===== src/rtl/axis_trigger_stamper_pkg.sv =====
// Shared types and width helpers for the trigger timestamper.
package axis_trigger_stamper_pkg;

    localparam int DIN_WIDTH_DEF       = 66;
    localparam int TIME_WIDTH_DEF      = 62;
    localparam int FIFO_ADDR_WIDTH_DEF = 4;
    localparam int HOLDOFF_WIDTH_DEF   = 16;

    typedef enum logic {
        MODE_LEVEL = 1'b0,
        MODE_EDGE  = 1'b1
    } mode_e;

    // Event word at the default widths; instances with other widths build the same layout locally.
    typedef struct packed {
        logic [TIME_WIDTH_DEF-1:0] ts;
        logic [DIN_WIDTH_DEF-1:0]  data;
    } event_word_t;

    function automatic int tdata_width(input int din_w, input int time_w);
        return din_w + time_w;
    endfunction

    function automatic int fifo_depth(input int addr_w);
        return 1 << addr_w;
    endfunction

endpackage


===== src/rtl/axis_trigger_stamper_fifo.sv =====
// Synchronous first-word-fall-through FIFO; a push into a full FIFO is accepted when a pop happens in the same cycle.
module axis_trigger_stamper_fifo
    import axis_trigger_stamper_pkg::*;
#(
    parameter int WIDTH      = 8,
    parameter int ADDR_WIDTH = 4
) (
    input  logic             aclk,
    input  logic             aresetn,
    input  logic             push,
    input  logic [WIDTH-1:0] push_data,
    input  logic             pop,
    output logic             full,
    output logic             empty,
    output logic [WIDTH-1:0] rd_data
);

    localparam int DEPTH = fifo_depth(ADDR_WIDTH);
    localparam logic [ADDR_WIDTH:0] DEPTH_CNT = (ADDR_WIDTH+1)'(DEPTH);

    logic [WIDTH-1:0]      mem [DEPTH];
    logic [ADDR_WIDTH-1:0] wr_ptr;
    logic [ADDR_WIDTH-1:0] rd_ptr;
    logic [ADDR_WIDTH:0]   count;
    logic                  push_ok;
    logic                  pop_ok;

    assign full    = (count == DEPTH_CNT);
    assign empty   = (count == '0);
    assign pop_ok  = pop && !empty;
    assign push_ok = push && (!full || pop_ok);
    assign rd_data = mem[rd_ptr];

    always_ff @(posedge aclk) begin
        if (push_ok) begin
            mem[wr_ptr] <= push_data;
        end
    end

    always_ff @(posedge aclk) begin
        if (!aresetn) begin
            wr_ptr <= '0;
            rd_ptr <= '0;
            count  <= '0;
        end else begin
            if (push_ok) begin
                wr_ptr <= wr_ptr + ADDR_WIDTH'(1);
            end
            if (pop_ok) begin
                rd_ptr <= rd_ptr + ADDR_WIDTH'(1);
            end
            case ({push_ok, pop_ok})
                2'b10:   count <= count + (ADDR_WIDTH+1)'(1);
                2'b01:   count <= count - (ADDR_WIDTH+1)'(1);
                default: count <= count;
            endcase
        end
    end

endmodule


===== src/rtl/axis_trigger_stamper.sv =====
// Trigger timestamper: masked level/edge detection with holdoff, stamped events streamed out over AXI4-Stream.
// Optional lost-event counter enabled by defining AXIS_TRIGGER_STAMPER_LOST_COUNT_EN.
module axis_trigger_stamper
    import axis_trigger_stamper_pkg::*;
#(
    parameter int DIN_WIDTH       = DIN_WIDTH_DEF,
    parameter int TIME_WIDTH      = TIME_WIDTH_DEF,
    parameter int FIFO_ADDR_WIDTH = FIFO_ADDR_WIDTH_DEF,
    parameter int HOLDOFF_WIDTH   = HOLDOFF_WIDTH_DEF
) (
    input  logic                            aclk,
    input  logic                            aresetn,
    input  logic [DIN_WIDTH-1:0]            din,
    input  logic [DIN_WIDTH-1:0]            cfg_mask,
    input  logic                            cfg_edge,
    input  logic [HOLDOFF_WIDTH-1:0]        cfg_holdoff,
    input  logic                            cfg_clear,
    output logic [TIME_WIDTH+DIN_WIDTH-1:0] m_axis_tdata,
    output logic                            m_axis_tvalid,
    input  logic                            m_axis_tready,
    output logic                            overflow,
    output logic [1:0]                      test
`ifdef AXIS_TRIGGER_STAMPER_LOST_COUNT_EN
    ,
    output logic [31:0]                     lost_count
`endif
);

    localparam int TDATA_W = tdata_width(DIN_WIDTH, TIME_WIDTH);

    typedef struct packed {
        logic [TIME_WIDTH-1:0] ts;
        logic [DIN_WIDTH-1:0]  data;
    } evt_t;

    logic [TIME_WIDTH-1:0]    time_cnt;
    logic [TIME_WIDTH-1:0]    time_p1;
    logic [DIN_WIDTH-1:0]     din_p1;
    logic [DIN_WIDTH-1:0]     din_prev_p1;
    logic [DIN_WIDTH-1:0]     hit_vec;
    logic [HOLDOFF_WIDTH-1:0] holdoff_cnt;
    mode_e                    mode;
    logic                     hit;
    logic                     pop;
    logic                     drop;
    logic                     fifo_full;
    logic                     fifo_empty;
    evt_t                     push_word;

    // Stage 1: sample the trigger bus and the free-running time counter.
    always_ff @(posedge aclk) begin
        if (!aresetn) begin
            time_cnt    <= '0;
            time_p1     <= '0;
            din_p1      <= '0;
            din_prev_p1 <= '0;
        end else begin
            time_cnt    <= time_cnt + TIME_WIDTH'(1);
            time_p1     <= time_cnt;
            din_p1      <= din;
            din_prev_p1 <= din_p1;
        end
    end

    assign mode = mode_e'(cfg_edge);

    always_comb begin
        hit_vec = din_p1 & cfg_mask;
        if (mode == MODE_EDGE) begin
            hit_vec = hit_vec & ~din_prev_p1;
        end
    end

    assign hit = (|hit_vec) && (holdoff_cnt == '0);

    // Dropped hits also open a holdoff window, so the load does not depend on FIFO space.
    always_ff @(posedge aclk) begin
        if (!aresetn) begin
            holdoff_cnt <= '0;
        end else if (hit) begin
            holdoff_cnt <= cfg_holdoff;
        end else if (holdoff_cnt != '0) begin
            holdoff_cnt <= holdoff_cnt - HOLDOFF_WIDTH'(1);
        end
    end

    // Stage 2: push the stamped event; the FIFO head drives the stream.
    assign pop       = m_axis_tvalid && m_axis_tready;
    assign drop      = hit && fifo_full && !pop;
    assign push_word = '{ts: time_p1, data: din_p1};

    axis_trigger_stamper_fifo #(
        .WIDTH      (TDATA_W),
        .ADDR_WIDTH (FIFO_ADDR_WIDTH)
    ) u_fifo (
        .aclk      (aclk),
        .aresetn   (aresetn),
        .push      (hit),
        .push_data (push_word),
        .pop       (pop),
        .full      (fifo_full),
        .empty     (fifo_empty),
        .rd_data   (m_axis_tdata)
    );

    assign m_axis_tvalid = !fifo_empty;
    assign test          = {fifo_full, hit};

    always_ff @(posedge aclk) begin
        if (!aresetn) begin
            overflow <= 1'b0;
        end else if (drop) begin
            overflow <= 1'b1;
        end else if (cfg_clear) begin
            overflow <= 1'b0;
        end
    end

`ifdef AXIS_TRIGGER_STAMPER_LOST_COUNT_EN
    function automatic logic [31:0] sat_inc32(input logic [31:0] v);
        return (v == 32'hFFFF_FFFF) ? v : v + 32'd1;
    endfunction

    // A drop coincident with a clear counts as the first loss after the clear.
    always_ff @(posedge aclk) begin
        if (!aresetn) begin
            lost_count <= '0;
        end else if (drop) begin
            lost_count <= cfg_clear ? 32'd1 : sat_inc32(lost_count);
        end else if (cfg_clear) begin
            lost_count <= '0;
        end
    end
`endif

endmodule


===== config.mk =====
export PLATFORM = asap7
export DESIGN_NAME = axis_trigger_stamper
export DESIGN_NICKNAME = d
export VERILOG_FILES = /design/src/rtl/axis_trigger_stamper_pkg.sv /design/src/rtl/axis_trigger_stamper_fifo.sv /design/src/rtl/axis_trigger_stamper.sv
export SDC_FILE = /design/constraint.sdc
export NUM_CORES = 2
export LEC_CHECK = 0
export BUFFER_PORTS_ARGS = -buffer_cell BUFx2_ASAP7_75t_R
export CORE_MARGIN = 2.5
export CORE_UTILIZATION = 35
export CORNER = BC
export DETAILED_ROUTE_END_ITERATION = 12
export MAX_ROUTING_LAYER = M5
export PLACE_DENSITY = 0.61
export RECOVER_POWER = 25
export SKIP_CTS_REPAIR_TIMING = 1
export SLEW_MARGIN = 20
export SYNTH_ARGS = -nofsm -noshare
export SYNTH_HDL_FRONTEND = slang
export SYNTH_SLANG_ARGS = --single-unit

===== constraint.sdc =====
# times in ps, capacitances in fF
create_clock -name aclk -period 340 [get_ports aclk]
set_input_delay 34 -clock aclk [delete_from_list [all_inputs] [get_ports aclk]]
set_output_delay 34 -clock aclk [all_outputs]
set_load 10 [all_outputs]

# Word level (Yosys, flattened, before mapping)

Memories as Yosys holds them, arrays and structs flattened. A register that Yosys moved wholly into a read port is not among the register bits.
Index checks and enable logic that the tools add are counted.

Flip-flop bits (word level): 286
Bits in writable memories: 2048
Input port bits: 153
Output and inout port bits: 132
Word-level logic and storage cells: 49
Memories kept: 1

Memories:

| name       | depth | bits a word | read ports | clocked after Yosys merged registers in | wr ports | RTL line                        | RTL |
|---|---|---|---|---|---|---|---|
| u_fifo.mem | 16    | 128         | 1          | 1                                       | 1        | axis_trigger_stamper_fifo.sv:21 | `logic [WIDTH-1:0] mem [DEPTH];` |

Add/subtract/negate cells: 6
Equality and inequality tests: 3
Mux-type cells: 10
Bitwise logic cells: 3
Reduce and logical (&&, ||, !) cells: 17

Operator list:

| kind                    | count |
|---|---|
| $and A66 B66 Y66        | 2 |
| $mux W66                | 1 |
| $not A66 Y66            | 1 |
| $reduce_or A66 Y1       | 1 |
| $add A62 B1 Y62 const B | 1 |
| $mux W16                | 2 |
| $logic_not A16 Y1       | 1 |
| $reduce_bool A16 Y1     | 1 |
| $sub A16 B1 Y16 const B | 1 |
| $pmux W5 S2             | 1 |
| $add A4 B1 Y4 const B   | 2 |
| $mux W4                 | 2 |
| $logic_and A1 B1 Y1     | 6 |
| $reduce_bool A2 Y1      | 3 |
| $add A5 B1 Y5 const B   | 1 |
| $eq A5 B5 Y1 const B    | 1 |
| $logic_not A5 Y1        | 1 |
| $sub A5 B1 Y5 const B   | 1 |
| $mux W1                 | 4 |
| $logic_not A1 Y1        | 3 |
| $eq A2 B1 Y1 const B    | 1 |
| $eq A2 B2 Y1 const B    | 1 |
| $logic_or A1 B1 Y1      | 1 |

# Logic depth before layout (Yosys ltp)

Word-level depth: 8
Mapped depth: 17
Mapped depth without buffers: 14

# By module

A second synthesis with hierarchy kept.

Cells, all modules: 12029
Area, all modules: 1527.415 µm²

By module, submodules not included:

| module                    | times used | cells each | area each (µm²) | seq. area each (µm²) |
|---|---|---|---|---|
| axis_trigger_stamper_fifo | 1          | 11020      | 1383.525        | 602.154 |
| axis_trigger_stamper      | 1          | 1009       | 143.890         | 79.607 |

# Worst setup path after synthesis

No wires, ideal clock.

Path kind: flip-flop to flip-flop
From: reg time_cnt[0]
To: reg time_cnt[58]
Library setup time: 14.9 ps
Arrival time: 375.6 ps
Required time: 325.1 ps
Slack: -50.5 ps
Stages on the path, launching flop included: 12
Buffers on the path: 2
Period minus slack after synthesis: 390.5 ps
Path through: DFFHQNx1 -> OR5x1 -> OR5x1 -> BUFx3 -> OR5x1 -> BUFx6f -> OR3x2 -> OR5x1 -> OR4x2 -> OR5x1 -> XOR2x2 -> AND2x4

Longest elaborated chain between the ends: 1

Ends and longest elaborated chain:

| item                     | RTL line                   | RTL |
|---|---|---|
| start: declaration       | axis_trigger_stamper.sv:36 | `logic [TIME_WIDTH-1:0] time_cnt;` |
| start signal: assignment | axis_trigger_stamper.sv:58 | `time_cnt <= time_cnt + TIME_WIDTH'(1);` |
| $add A62 B1 Y62          | axis_trigger_stamper.sv:58 |  |

No other way between the ends.
A chain may end at the register's enable or synchronous reset.

==> impl_metrics.py <==
metrics = {
    "pwr": {
        "p_per_area_mw_per_mm2": 21600,
        "peakVddDrop_v": 0.00734,
        "p_leak_nw": 1370,
        "p_total_w": 0.0377,
    },
    "setup_path": {
        "critPathBufInv": 4,
        "r2r_cells": 16,
        "required_ps": 306,
        "crit_path_frequent_cell": "BUFx12f",
        "end_kind": "primary output",
        "critPathMaxStageDelay_ps": 59,
        "cp_slowest_cell": "DFFHQNx3",
        "path_depth": 8,
        "r2r_end": "u_fifo.count[3]",
        "worst-setup-path-type": "flip-flop to primary output",
        "crit_family": "buffers and inverters",
        "rrSetupSlack_ps": -74,
        "path_max_fanout": 50,
        "crit_chain": "BUFx12f, BUFx12f, BUFx12f, OA211x2, OR3x1, AND3x1, AO21x1, BUFx6f",
        "critPathLaunchType": "flip-flop",
        "endpoint": "m_axis_tdata[94]",
        "r2r-start": "din_p1[6]",
        "crit_arrival_ps": 397,
    },
    "status": {
        "failed_checks": "negative setup slack",
        "status": "finished, violations left",
    },
    "synth": {
        "synth_cell_types": 34,
        "synth_flop_cell": "DFFHQNx1",
        "ys_seq_area_share_pct": 43.8,
        "postSynthCellCount": 12100,
        "synth_area_leaders": "DFFHQNx1, NAND2x1, OA21x2",
        "yosysMostFrequentCell": "DFFHQNx1",
        "syn_avg_cell_area_um2": 0.128,
        "synth_top_cell_area_share_pct": 43.8,
        "synthArstFlopShare_pct": 0,
        "ys_ff_latch": 2338,
        "synth_area_mm2": 0.00156,
        "synth_area_leader_cell": "DFFHQNx1",
        "yosysWarningCount": 1,
        "syn_nets": 12300,
        "synthTopCellsByCount": "DFFHQNx1, NAND2x1, OA21x2",
    },
    "global_routing": {
        "grt_overflow": 0,
        "grt_pass1_vias": 90500,
        "grt_max_degree": 87,
        "grt_pass1_wl_um": 59300,
        "grt_usage_pct": 12.2,
    },
    "die": {
        "start_util_pct": 35.2,
        "core.rowCount": 246,
        "dieWidth_um": 71.7,
        "die-area_mm2": 0.00514,
        "core_area_mm2": 0.00442,
        "pin_count": 285,
        "die_h_um": 71.7,
    },
    "finish": {
        "fillers": 20800,
        "regArea_um2": 682,
        "diodes": 0,
        "area_growth_pct": 12.4,
        "drive_gt1_share_pct": 42.2,
        "nets": 13000,
        "multi_input_comb_area_um2": 754,
    },
    "detailed_routing": {
        "post-route-drc-count": 0,
        "drt-wirelength-per-cell_um": 3.15,
        "routed_wl_um": 43200,
        "drtAntennaViolNets": 0,
        "dr.first_iter.drc_count": 2194,
        "dr.pass1.iters": 5,
        "vias": 110000,
        "post_drt_via_cell_ratio": 8.07,
    },
    "place": {
        "port_buffers": 284,
        "place.gp.congestion": 0.614,
        "dp_hpwl_um": 29100,
    },
    "worst_hold_path": {
        "hold_start": "din[0]",
        "hold_class": "input port to flip-flop",
    },
    "sta": {
        "worstMarginPinSlew_ps": 252,
        "setup-tns-final_ps": -103529,
        "fin_worst_skew_ps": 15.8,
        "postLayoutSetupSlackWorst_ps": -91.4,
        "final-setup-viol-count": 2183,
        "hold_viol_final": 0,
        "fin_crit_ps": 431,
        "rsz0062_at_grt": "yes",
        "final-max-slew-violation-count": 0,
        "maxClockFrequency_mhz": 2320,
        "min_period_over_period_pct": 127,
        "slew_headroom_pct": 21.1,
    },
    "cts": {
        "cts.sink_count": 2338,
        "numCtsBuffers": 134,
        "cts-htree-levels": 4,
        "clock_path_buffers": 4,
        "clock_latency_ps": 107,
        "tritoncts": "done",
        "path_clk_slew_ps": 17,
        "root_buffer": "BUFx16f",
    },
    "flow_run": {
        "cap_viol_max_count": 0,
    },
}
-- sequential cells by signal, indices dropped and copies added (netlist names), 5 cells and up, named ones only --
signal        flops
din_p1           66
holdoff_cnt      16
u_fifo.count      5
u_fifo.mem     2048
din_prev_p1      66
time_cnt         62
time_p1          62
-- logic make-up (layout without fill, tap and decap cells) --
kind of cell / after synthesis / in the layout / share of synthesized area [%]
buffers and inverters: 2044 / 2869 / 7.90
adder cells (fa/ha/maj): 2 / 2 / 0.0262
flip-flops: 2338 / 2338 / 43.8
AO/OA/AOI/OAI: 4042 / 4042 / 27.2
AND/OR/NAND/NOR: 3678 / 3678 / 20.9
XOR/XNOR: 21 / 21 / 0.217
-- tightest hold or removal path: cells and delay by family --
kind                   cells  cell delay, ps
buffers and inverters      6              73
and+or+nand+nor            1              13
-- metal layers --
metal / GRT usage (%) / routed length [um] / vias to the layer above
M1: - / - / 41300
M4: 1.92 / 3780 / 458
M3: 19.3 / 20900 / 5229
M5: 1.18 / 769 / 0
M7: - / 0 / -
M6: - / 0 / 0
M2: 23.2 / 17700 / 63500
-- final cells by class --
class                      count  area share [%]
inverter                     910            2.29
sequential                  2338            39.0
clock inverter                22           0.229
multi-input combinational   7743            43.1
tap                          740            1.23
clock buffer                 212            4.00
timing repair buffer        1725            10.1
-- cell usage in the layout (no fill, tap or decap), types with 510 or more instances in the layout --
master,Yosys,routed
INVx1,910,903
BUFx2,1113,740
AO21x1,929,911
AND2x2,1003,997
DFFHQNx1,2338,2333
OA21x2,1506,1506
OA211x2,839,839
AOI21x1,680,680
NAND2x1,1959,1952
BUFx3,20,510
-- stage by stage --
step	hold WS [ps]	cell area, um^2	worst slack (ps)	util [%]	cells
after floorplan	35.0	1560	-37.7	-	12100
after global placement	35.7	1620	-94.8	36.6	12900
after detailed placement	36.1	1620	-90.0	36.6	12900
after CTS	-87.4	1690	-118	38.2	13100
after global routing	-0.0697	1750	-100	39.5	13700
final	3.86	1750	-91.4	39.5	13700
-- worst min-delay path by stage --
stage	end	slack [ps]	cells after the start
floorplan	u_fifo.mem[7][86]	35	1
global placement	u_fifo.mem[7][86]	36	1
detailed placement	u_fifo.mem[7][99]	36	1
CTS	din_p1[37]	-87	2
global route	holdoff_cnt[11]	-0.07	7
finish	din_p1[0]	4	7
-- report_power, final --
part	switching, W	internal (W)
clock network	0.00399	0.00611
registers	0.000518	0.0120
logic	0.00780	0.00731
No activity file was read; power rests on OpenSTA's default activity.
